File: src/rtl/rvv_backend_pkg.sv
// rvv_backend_pkg: shared uop payload type and ALU reservation-station depth
package rvv_backend_pkg;
  localparam int ALU_RS_DEPTH = 8;
  typedef struct packed {
    logic [7:0]  uop_id;
    logic [5:0]  funct6;
    logic [4:0]  vs1;
    logic [4:0]  vs2;
    logic [4:0]  vd;
    logic        vm;
    logic [1:0]  vxrm;
    logic [31:0] rs1_data;
  } ALU_RS_t;
endpackage

File: src/rtl/rvv_backend_alu_rs_if.sv
// rvv_backend_alu_rs_if: dispatch/issue handshake bundle of the ALU reservation station
interface rvv_backend_alu_rs_if;
  import rvv_backend_pkg::*;
  logic       push0_valid;
  ALU_RS_t    push0_uop;
  logic       push1_valid;
  ALU_RS_t    push1_uop;
  logic [1:0] push_ready;
  logic       flush;
  logic       alu_uop_valid;
  ALU_RS_t    alu_uop;
  logic       pop_rs;
  logic       rs_empty;
  logic       rs_full;
  modport master (
    output push0_valid, push0_uop, push1_valid, push1_uop, flush, pop_rs,
    input  push_ready, alu_uop_valid, alu_uop, rs_empty, rs_full
  );
  modport slave (
    input  push0_valid, push0_uop, push1_valid, push1_uop, flush, pop_rs,
    output push_ready, alu_uop_valid, alu_uop, rs_empty, rs_full
  );
endinterface

File: src/rtl/rvv_backend_fifo_2w1r.sv
// rvv_backend_fifo_2w1r: generic in-order FIFO, two writes and one read per cycle, flushable
module rvv_backend_fifo_2w1r #(
  parameter type T = logic,
  parameter int DEPTH = 8
) (
  input  logic                   clk,
  input  logic                   rst,
  input  logic                   flush,
  input  logic                   wr0_en,
  input  T                       wr0_data,
  input  logic                   wr1_en,
  input  T                       wr1_data,
  input  logic                   rd_en,
  output T                       rd_data,
  output logic [$clog2(DEPTH):0] count
);
  localparam int AW = $clog2(DEPTH);
  localparam int CW = AW + 1;
  logic [AW-1:0] wr_ptr_q, wr_ptr_d, rd_ptr_q, rd_ptr_d, wr1_ptr;
  logic [CW-1:0] count_q, count_d;
  T mem_q [DEPTH];
  T mem_d [DEPTH];
  // wr1 lands right after wr0, or at wr_ptr itself when wr0 is suppressed
  always_comb begin
    wr1_ptr = wr_ptr_q + AW'(wr0_en);
    wr_ptr_d = flush ? '0 : wr_ptr_q + AW'(wr0_en) + AW'(wr1_en);
    rd_ptr_d = flush ? '0 : rd_ptr_q + AW'(rd_en);
    count_d = flush ? '0 : count_q + CW'(wr0_en) + CW'(wr1_en) - CW'(rd_en);
    mem_d = mem_q;
    if (!flush && wr0_en) mem_d[wr_ptr_q] = wr0_data;
    if (!flush && wr1_en) mem_d[wr1_ptr] = wr1_data;
  end
  always_ff @(posedge clk) begin
    if (rst) begin
      wr_ptr_q <= '0;
      rd_ptr_q <= '0;
      count_q <= '0;
    end else begin
      wr_ptr_q <= wr_ptr_d;
      rd_ptr_q <= rd_ptr_d;
      count_q <= count_d;
    end
  end
  always_ff @(posedge clk) mem_q <= mem_d;
  assign rd_data = mem_q[rd_ptr_q];
  assign count = count_q;
endmodule

File: src/rtl/rvv_backend_alu_rs.sv
// rvv_backend_alu_rs: ALU reservation station, 2-wide dispatch, 1-wide issue; ALU_RS_BYPASS_EN adds empty-queue bypass
module rvv_backend_alu_rs
  import rvv_backend_pkg::*;
#(
  parameter int DEPTH = ALU_RS_DEPTH
) (
  input logic clk,
  input logic rst,
  rvv_backend_alu_rs_if.slave io
);
  localparam int CW = $clog2(DEPTH) + 1;
  logic [CW-1:0] occ;
  logic acc0, acc1, pop, wr0, wr1, rd, byp;
  ALU_RS_t head;
  // credits come from registered occupancy only, so a same-cycle pop frees nothing
  always_comb begin
    io.push_ready = {occ <= CW'(DEPTH - 2), occ <= CW'(DEPTH - 1)};
    acc0 = io.push0_valid & io.push_ready[0];
    acc1 = io.push1_valid & acc0 & io.push_ready[1];
`ifdef ALU_RS_BYPASS_EN
    byp = io.rs_empty & !io.flush & io.push0_valid;
`else
    byp = 1'b0;
`endif
    io.alu_uop_valid = !io.rs_empty | byp;
    io.alu_uop = byp ? io.push0_uop : head;
    pop = io.pop_rs & io.alu_uop_valid;
    wr0 = acc0 & !(byp & pop);
    wr1 = acc1;
    rd = pop & !byp;
  end
  assign io.rs_empty = occ == '0;
  assign io.rs_full = occ == CW'(DEPTH);
  rvv_backend_fifo_2w1r #(.T(ALU_RS_t), .DEPTH(DEPTH)) u_fifo (
    .clk(clk),
    .rst(rst),
    .flush(io.flush),
    .wr0_en(wr0),
    .wr0_data(io.push0_uop),
    .wr1_en(wr1),
    .wr1_data(io.push1_uop),
    .rd_en(rd),
    .rd_data(head),
    .count(occ)
  );
  a_push1_needs_push0: assert property (@(posedge clk) disable iff (rst) !(io.push1_valid && !io.push0_valid));
endmodule

File: src/flat_wrapper.sv
// flat-port wrapper written by rule: the top's interface ports become plain ports
module rvv_backend_alu_rs_flat import rvv_backend_pkg::*;
#(
  parameter int DEPTH = ALU_RS_DEPTH
)
  (clk, rst, io_push0_valid, io_push0_uop, io_push1_valid, io_push1_uop, io_flush, io_pop_rs, io_push_ready, io_alu_uop_valid, io_alu_uop, io_rs_empty, io_rs_full);
  rvv_backend_alu_rs_if io_i ();
  input logic clk;
  input logic rst;
  input wire logic [$bits(io_i.push0_valid)-1:0] io_push0_valid;
  input wire logic [$bits(io_i.push0_uop)-1:0] io_push0_uop;
  input wire logic [$bits(io_i.push1_valid)-1:0] io_push1_valid;
  input wire logic [$bits(io_i.push1_uop)-1:0] io_push1_uop;
  input wire logic [$bits(io_i.flush)-1:0] io_flush;
  input wire logic [$bits(io_i.pop_rs)-1:0] io_pop_rs;
  output wire logic [$bits(io_i.push_ready)-1:0] io_push_ready;
  output wire logic [$bits(io_i.alu_uop_valid)-1:0] io_alu_uop_valid;
  output wire logic [$bits(io_i.alu_uop)-1:0] io_alu_uop;
  output wire logic [$bits(io_i.rs_empty)-1:0] io_rs_empty;
  output wire logic [$bits(io_i.rs_full)-1:0] io_rs_full;
  assign io_i.push0_valid = io_push0_valid;
  assign io_i.push0_uop = io_push0_uop;
  assign io_i.push1_valid = io_push1_valid;
  assign io_i.push1_uop = io_push1_uop;
  assign io_i.flush = io_flush;
  assign io_i.pop_rs = io_pop_rs;
  assign io_push_ready = io_i.push_ready;
  assign io_alu_uop_valid = io_i.alu_uop_valid;
  assign io_alu_uop = io_i.alu_uop;
  assign io_rs_empty = io_i.rs_empty;
  assign io_rs_full = io_i.rs_full;
  rvv_backend_alu_rs #(.DEPTH(DEPTH)) u_core (.clk(clk), .rst(rst), .io(io_i));
endmodule
File: config.mk
export PLATFORM = ihp-sg13g2
export DESIGN_NAME = rvv_backend_alu_rs_flat
export DESIGN_NICKNAME = d
export VERILOG_FILES = /design/src/rtl/rvv_backend_pkg.sv /design/src/rtl/rvv_backend_alu_rs_if.sv /design/src/rtl/rvv_backend_fifo_2w1r.sv /design/src/rtl/rvv_backend_alu_rs.sv /design/src/flat_wrapper.sv
export SDC_FILE = /design/constraint.sdc
export NUM_CORES = 1
export LEC_CHECK = 0
export ABC_AREA = 1
export BUFFER_PORTS_ARGS = -buffer_cell sg13g2_buf_2
export CORE_UTILIZATION = 60
export DETAILED_ROUTE_END_ITERATION = 16
export PLACE_DENSITY = 0.83
export SETUP_SLACK_MARGIN = 0.1
export SYNTH_ARGS = -nofsm -noshare
export SYNTH_HDL_FRONTEND = slang
export SYNTH_HIERARCHICAL = 1
export SYNTH_SLANG_ARGS = --single-unit
File: constraint.sdc
create_clock -name clk -period 3.05 [get_ports clk]
set_clock_uncertainty 0.05 [all_clocks]
set_input_delay 0.1525 -clock clk [delete_from_list [all_inputs] [get_ports clk]]
set_output_delay 0.1525 -clock clk [all_outputs]
set_load 0.05 [all_outputs]
# ---- Yosys cells after proc, flatten, opt, wreduce, memory -nomap -nowiden
# Index checks and enable logic that the tools add are counted.
# W data, S select, Z words.
dict set report word_totals {
  input_bits 134
  out_inout_bits 69
  regBits 522
  elab_cells 107
}
dict set report op_classes {
  bitwise 7
  n_eq_ne 1
  n_mux 11
  magnitude_cmp 7
  n_reduce_logical 8
  add_sub_neg 6
}
# cell count
set ops {}
lappend ops {{$bwmux W512} 2}
lappend ops {{$mux W512} 2}
lappend ops {{$demux W64 S3} 2}
lappend ops {{$mux W64} 4}
lappend ops {{$bmux W64 S3} 1}
lappend ops {{$ge A4 B4 Y1 const B} 3}
lappend ops {{$not A3 Y4} 3}
lappend ops {{$add A3 B1 Y3} 3}
lappend ops {{$add A4 B1 Y4} 2}
lappend ops {{$le A4 B3 Y1 const B} 2}
lappend ops {{$lt A4 B1 Y1 const B} 2}
lappend ops {{$and A1 B1 Y1} 4}
lappend ops {{$eq A4 B4 Y1 const B} 1}
lappend ops {{$logic_and A1 B1 Y1} 4}
lappend ops {{$logic_not A4 Y1} 1}
lappend ops {{$sub A4 B1 Y4} 1}
lappend ops {{$logic_not A1 Y1} 2}
lappend ops {{$reduce_or A2 Y1} 1}

# ---- Longest topological paths before layout
# Gate-level depths: netlist (run 1).
dict set report logic_depth {
  word_depth 10
  ltp_mapped 13
}

# ---- Cells and area by module
# The synthesis (run 1) kept the hierarchy.
# module cells_each seq_area_each_um2 instances area_each_um2
set modules_own_cells {}
lappend modules_own_cells {rvv_backend_fifo_2w1r 3268 25572.2 1 49848.2}
lappend modules_own_cells {rvv_backend_alu_rs 13 0.0 1 121.6}

# ---- Least setup slack after synthesis (run 1)
# Ideal clock, no wire load.
dict set report synth_timing {
  path_type {reg-to-reg}
  startpoint {register u_core.u_fifo.count_q[3] (netlist: u_core/u_fifo/count[3])}
  endpoint {register u_core.u_fifo.count_q[3] (netlist: u_core/u_fifo/count[3])}
  arrival_ns 1.339
  path_stages_with_launch 13
  required_ns 2.882
  setup_ns 0.118
  setup_slack_ns 1.544
  n_path_buf 1
  path_cell_list {dfrbpq_1 > inv_2 > nor2b_2 > nor2b_2 > buf_1 > xnor2_1 > nor2_1 > a21oi_1 > nor2b_1 > nand2_1 > nand2_1 > nand2_1 > nor2b_1}
}
dict set report synth_between {
  elab_chain_len 6
  elab_cells_between_ends 11
  classes_between {add/sub (3); order compare (2); bitwise (4); reduce/logical (2)}
}
# element line
set synth_lines {}
lappend synth_lines {{from (decl)} rvv_backend_fifo_2w1r.sv:20} ;# logic [CW-1:0] count_q, count_d;
lappend synth_lines {{from (signal assigned)} rvv_backend_fifo_2w1r.sv:41} ;# count_q <= count_d;
lappend synth_lines {{$le A4 B3 Y1 (*)} rvv_backend_alu_rs.sv:17} ;# io.push_ready = {occ <= CW'(DEPTH - 2), occ <= CW'(DEPTH - 1)};
lappend synth_lines {{named net io_push_ready[0]} flat_wrapper.sv:16} ;# output wire logic [$bits(io_i.push_ready)-1:0] io_push_ready;
lappend synth_lines {{$and A1 B1 Y1 (*)} rvv_backend_alu_rs.sv:18} ;# acc0 = io.push0_valid & io.push_ready[0];
lappend synth_lines {{parallel branches: the longest is 2 deep, another holds $add A4 B1 Y4} -}
lappend synth_lines {{$add A4 B1 Y4 (*)} rvv_backend_fifo_2w1r.sv:28} ;# count_d = flush ? '0 : count_q + CW'(wr0_en) + CW'(wr1_en) - CW'(rd_en);
lappend synth_lines {{$sub A4 B1 Y4 (*)} rvv_backend_fifo_2w1r.sv:28}
# Mark *: on every way through the listed nets, which the timed path passes.
# A chain may end at the register's enable or synchronous reset.

# ---- Worst setup path after layout (run 1)
dict set report layout_timing {
  startpoint {register u_core.u_fifo.count_q[3] (netlist: u_core/u_fifo/count[3])}
  endpoint {register u_core/u_fifo/mem_q[363] in the netlist's numbering}
}
dict set report layout_between {
  elab_chain_len 10
  elab_cells_between_ends 17
  classes_between {add/sub (1); order compare (4); mux (5); bitwise (4); reduce/logical (3)}
}
# element line
set layout_lines {}
lappend layout_lines {{$le A4 B3 Y1 (*)} rvv_backend_alu_rs.sv:17}
lappend layout_lines {{$and A1 B1 Y1 (*)} rvv_backend_alu_rs.sv:18}
lappend layout_lines {{named net u_core.acc0} rvv_backend_alu_rs.sv:13} ;# logic acc0, acc1, pop, wr0, wr1, rd, byp;
lappend layout_lines {{$add A3 B1 Y3} rvv_backend_fifo_2w1r.sv:25} ;# wr1_ptr = wr_ptr_q + AW'(wr0_en);
lappend layout_lines {{$not A3 Y4 (implied by the code)} rvv_backend_fifo_2w1r.sv:31} ;# if (!flush && wr1_en) mem_d[wr1_ptr] = wr1_data;
lappend layout_lines {{$ge A4 B4 Y1 (implied by the code) / $lt A4 B1 Y1 (equally long branches)} rvv_backend_fifo_2w1r.sv:31}
lappend layout_lines {{$logic_and A1 B1 Y1 (implied by the code)} rvv_backend_fifo_2w1r.sv:31}
lappend layout_lines {{$mux W64 (implied by the code)} rvv_backend_fifo_2w1r.sv:31}
lappend layout_lines {{$demux W64 S3} rvv_backend_fifo_2w1r.sv:31}
lappend layout_lines {{$bwmux W512} rvv_backend_fifo_2w1r.sv:31}
lappend layout_lines {{$mux W512 (*)} rvv_backend_fifo_2w1r.sv:31}
lappend layout_lines {{to (signal assigned)} rvv_backend_fifo_2w1r.sv:44} ;# always_ff @(posedge clk) mem_q <= mem_d;
lappend layout_lines {{to (decl)} rvv_backend_fifo_2w1r.sv:21} ;# T mem_q [DEPTH];
# The timed path passes the listed nets; every way through them passes the cells marked *.

==> flow_summary.json, run 1 <==
{
  "status": "finished, violations left",
  "violations": "max-fanout violations",
  "cts_sinks": 522,
  "synth.distinct_cells": 27,
  "areaGrowthSynthToFinish_pct": 17.8,
  "ys_warn_count": 5,
  "hold_viol_final": 0,
  "worstSetupStartpoint": "u_core/u_fifo/count[3]",
  "critPathSlowestCell": "nor3_1",
  "syn_area_um2": 50000,
  "ios": 203,
  "die_width_um": 324,
  "routed_via_density": 6.52,
  "grt_max_degree": 17,
  "grt_pass1_wl_um": 188000,
  "vias": 26700,
  "p_per_area_nw_per_um2": 375,
  "yosys_most_used_dff": "dfrbpq_1",
  "final.period_utilization": 0.809,
  "cp-end-kind": "flip-flop",
  "dp_slack_ns": 0.671,
  "slew_viol_final": 0,
  "chipHeight_um": 324,
  "setup-violations-final": 0,
  "leakage_nw": 1810,
  "nNetsFinal": 4216,
  "yosysTopAreaCell": "dfrbpq_1",
  "rsz0062_at_grt": "no",
  "yosysMostFrequentCell": "a22oi_1",
  "total_power_w": 0.0221,
  "drive_gt1_frac": 0.0821,
  "postCtsSetupBuffers": 0,
  "yosysTopAreaCellShare": 0.512,
  "p_sw_w": 0.00501,
  "wl_per_cell_um": 30.2,
  "critical-path-top-delay-family": "buffers and inverters",
  "syn_inst": 3281,
  "min_period_ns": 2.47,
  "worstMarginPinSlew_ns": 0.726,
  "swShare": 0.227,
  "synth_seq_cells": 522,
  "regArea_um2": 25600,
  "wl_metal4_um": 10500,
  "max-cap-violations": 0,
  "ant_nets": 0,
  "r2r_start": "u_core/u_fifo/count[3]",
  "critPathMostFrequentCell": "buf_1",
  "cpPeakStageDelay_ns": 0.49,
  "grt-ovfl-total": 0,
  "dr_wl_metal3_um": 56500,
  "drtPass1Iterations": 6,
  "cts-hold-fix-buffers": 6,
  "worstSetupStartpointType": "flip-flop",
  "yosys-top-cells-area": "dfrbpq_1, a22oi_1, o21ai_1",
  "path_clk_slew_ns": 0.02,
  "drtIter0Drc": 2161,
  "worstPathRequired_ns": 3.18,
  "wl_metal2_um": 56500,
  "port_buffers": 202,
  "cts_resized": 0,
  "crit_type": "reg2reg",
  "root_buffer": "buf_16",
  "clk-insertion-delay-late_ns": 0.32,
  "grt_pass1_vias": 26000,
  "p_seq_frac": 0.528,
  "tapCellCount": 0,
  "rows": 75,
  "worstHoldStart": "io_push1_uop[17]",
  "cp_cell_sequence": "nor2b_2 > inv_1 > nor3_1 > inv_1 > nor3_1 > buf_1 > buf_1 > buf_1 > buf_1 > a22oi_1 > o21ai_1",
  "pwr-share-clk": 0.310,
  "arrival_ns": 2.60,
  "seq_area_frac_synth": 0.512,
  "drt-total-wl_um": 124000,
  "ir_drop_uv": 19200,
  "slew_headroom": 0.711,
  "antenna_found_initial": 0,
  "insertedDiodeCount": 0,
  "die_area_um2": 105000,
  "postSynthAreaPerCell_um2": 15.2,
  "cts_inserted_buffers": 83,
  "cts_buffer_depth": 3,
  "drc_errors": 0,
  "critical_path_peak_fanout": 8,
  "synthTopCellsByCount": "a22oi_1, o21ai_1, inv_1",
  "setup_tns_ns": 0,
  "dpl.hpwl_um": 92000,
  "fillers": 3683,
  "h-tree-depth": 4,
  "core_um2": 81600,
  "fin_ws_ns": 0.584,
  "multi_input_area_um2": 17300,
  "max_freq_mhz": 405,
  "gp_congestion": 0.536,
  "start_util": 0.612,
  "hp-class": "in2reg",
  "cts_tree": "built",
  "crit_buf_inv": 6,
  "drv_fanout": 1,
  "grt_usage": 0.151,
  "share_comb_of_total_power": 0.161,
  "p_int_w": 0.0171
}
==> metrics by stage <==
stage	utilization	instances	instance area [µm²]	hold WS, ns
6_report	0.722	4095	58900	0.0582
5_1_grt	0.722	4095	58900	0.00361
4_1_cts	0.721	4094	58900	0.000108
3_5_place_dp	0.666	3990	54400	0.244
3_3_place_gp	0.666	3990	54400	0.239
2_1_floorplan	-	3802	53800	0.228
==> cell families (layout without fill, tap and decap cells) <==
group	count (synthesis)	count (layout)	share of synthesized area
buffers and inverters	940	1233	0.141
AND/OR/NAND/NOR	263	263	0.0407
XOR/XNOR	8	8	0.00232
flip-flops	522	522	0.512
AO/OA/AOI/OAI	1547	1547	0.304
other	1	522	0.000145
==> layout by cell type (no fill, tap or decap), types with 7 or more instances in the layout <==
master         instances
a22oi_1              640
o21ai_1              582
inv_1                532
dfrbpq_1             522
tiehi                522
buf_1                371
a21oi_1              325
buf_2                219
nand2_1              205
buf_16                98
nor2_1                20
nor3_1                 9
dlygate4sd3_1          7
xnor2_1                7
==> routing by layer <==
layer   global-route usage  vias to the layer above  share of wire
Metal1                   -                    12800              -
Metal4              0.0110                       34          0.085
Metal5                   0                        -         0.0015
Metal2               0.355                    12200           0.46
Metal3               0.248                     1648           0.46
==> power groups by stage <==
stage          registers (W)  logic, W  clock network (W)
4_1_cts               0.0117   0.00350            0.00683
5_1_grt               0.0118   0.00389            0.00708
6_report              0.0117   0.00357            0.00686
3_5_place_dp          0.0117   0.00344                  0
3_3_place_gp          0.0117   0.00336                  0
2_1_floorplan         0.0116   0.00248                  0
==> final timing paths <==
kind | endpoint | slack (ns) | cells past startpoint
setup / recovery | u_core/u_fifo/mem_q[363] | 0.58 | 11
hold reg to reg | u_core/u_fifo/mem_q[41] | 0.25 | 2
setup reg to reg | u_core/u_fifo/mem_q[363] | 0.58 | 11
hold / removal | u_core/u_fifo/mem_q[209] | 0.06 | 3
==> layout make-up <==
cell class,instances,share of cell area
clock buffers,98,0.0755
flip-flops and latches,522,0.434
inverters,536,0.0496
multi-input cells,1818,0.294
repair buffers,599,0.0822
tie cells,522,0.0643
==> sequential cells by signal (all words and copies together), names as in the netlist <==
signal,count
u_core/u_fifo/rd_ptr_q,3
u_core/u_fifo/count,4
u_core/u_fifo/mem_q,512
u_core/u_fifo/wr_ptr_q,3
==> worst register-to-register path, delay by kind of cell (launching register included) <==
family | cells | stage delay (ns)
AO/OA/AOI/OAI | 2 | 0.18
AND/OR/NAND/NOR | 3 | 0.80
buffers and inverters | 6 | 1.07
flip-flops | 1 | 0.21
(Power assumes the default switching activity.)
==> run 2, diff against run 1 <==
==> constraint.sdc (replaced) <==
create_clock -name clk -period 2.6 [get_ports clk]
set_clock_uncertainty 0.05 [all_clocks]
set_input_delay 0.13 -clock clk [delete_from_list [all_inputs] [get_ports clk]]
set_output_delay 0.13 -clock clk [all_outputs]
set_load 0.05 [all_outputs]
==> run 2 against run 1 <==
The run still ends with max-fanout violations unresolved; cell count is 4.0% higher; core utilization rose by 3.0 points; critical path depth up 1; design area up 4.2%; non-clock buffer count increased by 165; die area did not move; first-iteration DRC count up 20%; setup slack worse by 0.43 ns; power is 18% higher; register-to-register slack lost 0.43 ns; largest cell class unchanged.
==> flow_summary.json, run 2 (synthesis gave the netlist of run 1 again) <==
{
  "drtPass1Iterations": 6,
  "grt-ovfl-total": 0,
  "dpl_cell_area_um2": 54700,
  "critical-path-top-delay-family": "buffers and inverters",
  "p_per_area_nw_per_um2": 424,
  "most-common-layout-cells": "a22oi_1, o21ai_1, inv_1",
  "insertedDiodeCount": 0,
  "violations": "max-fanout violations",
  "final_cells": 4260,
  "slew_viol_final": 0,
  "grt_pass1_vias": 26700,
  "drt-total-wl_um": 129000,
  "max-cap-violations": 0,
  "final.period_utilization": 0.941,
  "core_um2": 81600,
  "grt_pass1_wl_um": 194000,
  "rows": 75,
  "wl_per_cell_um": 30.2,
  "hold_viol_final": 0,
  "cts_inserted_buffers": 83,
  "die_width_um": 324,
  "grt_max_degree": 17,
  "top_register": "u_core/u_fifo/mem_q",
  "critical_path_peak_fanout": 8,
  "vias": 28000,
  "leakage_nw": 1730,
  "start_util": 0.612,
  "setup-violations-final": 0,
  "largest_reg_flops": 512,
  "arrival_ns": 2.59,
  "worstPathRequired_ns": 2.74,
  "cp-end-kind": "flip-flop",
  "worstMarginPinSlew_ns": 0.583,
  "final_common_cell": "a22oi_1",
  "clk-insertion-delay-late_ns": 0.33,
  "worstSetupStartpointType": "flip-flop",
  "crit_type": "reg2reg",
  "drive_gt1_frac": 0.0850,
  "port_buffers": 202,
  "die_area_um2": 105000,
  "drtIter0Drc": 2587,
  "crit_buf_inv": 4,
  "path_clk_slew_ns": 0.02,
  "cts_tree": "built",
  "grt_usage": 0.156,
  "drc_errors": 0,
  "chipHeight_um": 324,
  "max_freq_mhz": 409,
  "ios": 203,
  "h-tree-depth": 4,
  "nNetsFinal": 4381,
  "antenna_found_initial": 0,
  "critPathSlowestCell": "dlygate4sd3_1",
  "routed_via_density": 6.57,
  "hp-class": "in2reg",
  "cpPeakStageDelay_ns": 0.41,
  "ant_nets": 0,
  "ir_drop_uv": 11200,
  "status": "finished, violations left",
  "placedCellCount": 4018,
  "final_util": 0.752,
  "tapCellCount": 0,
  "gp_congestion": 0.528,
  "areaGrowthSynthToFinish_pct": 22.8,
  "root_buffer": "buf_16",
  "min_period_ns": 2.45,
  "dpl.hpwl_um": 92300,
  "slew_headroom": 0.768,
  "drv_fanout": 1,
  "cts_buffer_depth": 3,
  "final_cell_area_um2": 61400,
  "cts_sinks": 522,
  "setup_tns_ns": 0,
  "rsz0062_at_grt": "yes",
  "cp_cell_sequence": "nor2b_2 > nand2_1 > nor2_1 > inv_1 > nor2_2 > nand2_2 > nor2_1 > buf_1 > buf_1 > a22oi_1 > dlygate4sd3_1 > o21ai_1"
}
run 2: cell types whose count changed in the layout (fill, tap and decap cells not counted), sizes merged:
cell | previous run | this run
dlygate4sd3 | 7 | 134
buf | 690 | 728
run 2: layer usage:
| metal | track usage | wire [µm] | vias up |
|---|---|---|---|
| Metal1 | - | - | 13200 |
| Metal2 | 0.382 | 58700 | 12800 |
| Metal3 | 0.248 | 57000 | 1974 |
| Metal4 | 0.00608 | 12500 | 45 |
| Metal5 | 0.00142 | 524 | - |
run 2: cell type report:
cell class	instances	area (µm²)
clock buffer	98	4450
fill	3360	20300
inverter	536	2920
multi-input combinational	1818	17300
sequential	522	25600
tie	522	3790
timing repair buffer	764	7320
run 2: final timing paths:
| check | startpoint | end | slack [ns] | cells past startpoint |
|---|---|---|---|---|
| hold / removal | io_push0_uop[47] | u_core/u_fifo/mem_q[175] | 0.05 | 3 |
| setup reg to reg | u_core/u_fifo/count[3] | u_core/u_fifo/mem_q[28] | 0.15 | 12 |
| setup / recovery | u_core/u_fifo/count[3] | u_core/u_fifo/mem_q[28] | 0.15 | 12 |
| hold reg to reg | u_core/u_fifo/mem_q[382] | u_core/u_fifo/mem_q[382] | 0.25 | 2 |
run 2: metrics by stage:
step / worst slack, ns / hold WS (ns) / power (W)
2_1_floorplan: 1.09 / 0.228 / 0.0165
3_3_place_gp: 0.486 / 0.240 / 0.0176
3_5_place_dp: 0.448 / 0.243 / 0.0178
4_1_cts: 0.157 / 0.000147 / 0.0259
5_1_grt: 0.0248 / 0.000388 / 0.0268
6_report: 0.153 / 0.0522 / 0.0261
run 2: repair_timing:
| item | in CTS | in global routing |
|---|---|---|
| hold buffers | 125 | 9 |
| setup buffers | 0 | 10 |
| setup endpoints to repair | 0 | 27 |
| endpoints found under the hold margin | 207 | 14 |
| gates resized for setup | 0 | 12 |
run 2: tightest hold or removal path, delay by kind of cell:
family / cells / cell delay [ns]
AOI/OAI and AO/OA: 2 / 0.14
buffers and inverters: 1 / 0.11
run 2: power by group:
| part | switching [W] | internal (W) | total [W] |
|---|---|---|---|
| Clock | 0.00259 | 0.00546 | 0.00806 |
| Sequential | 0.000466 | 0.0132 | 0.0137 |
| Combinational | 0.00284 | 0.00145 | 0.00429 |
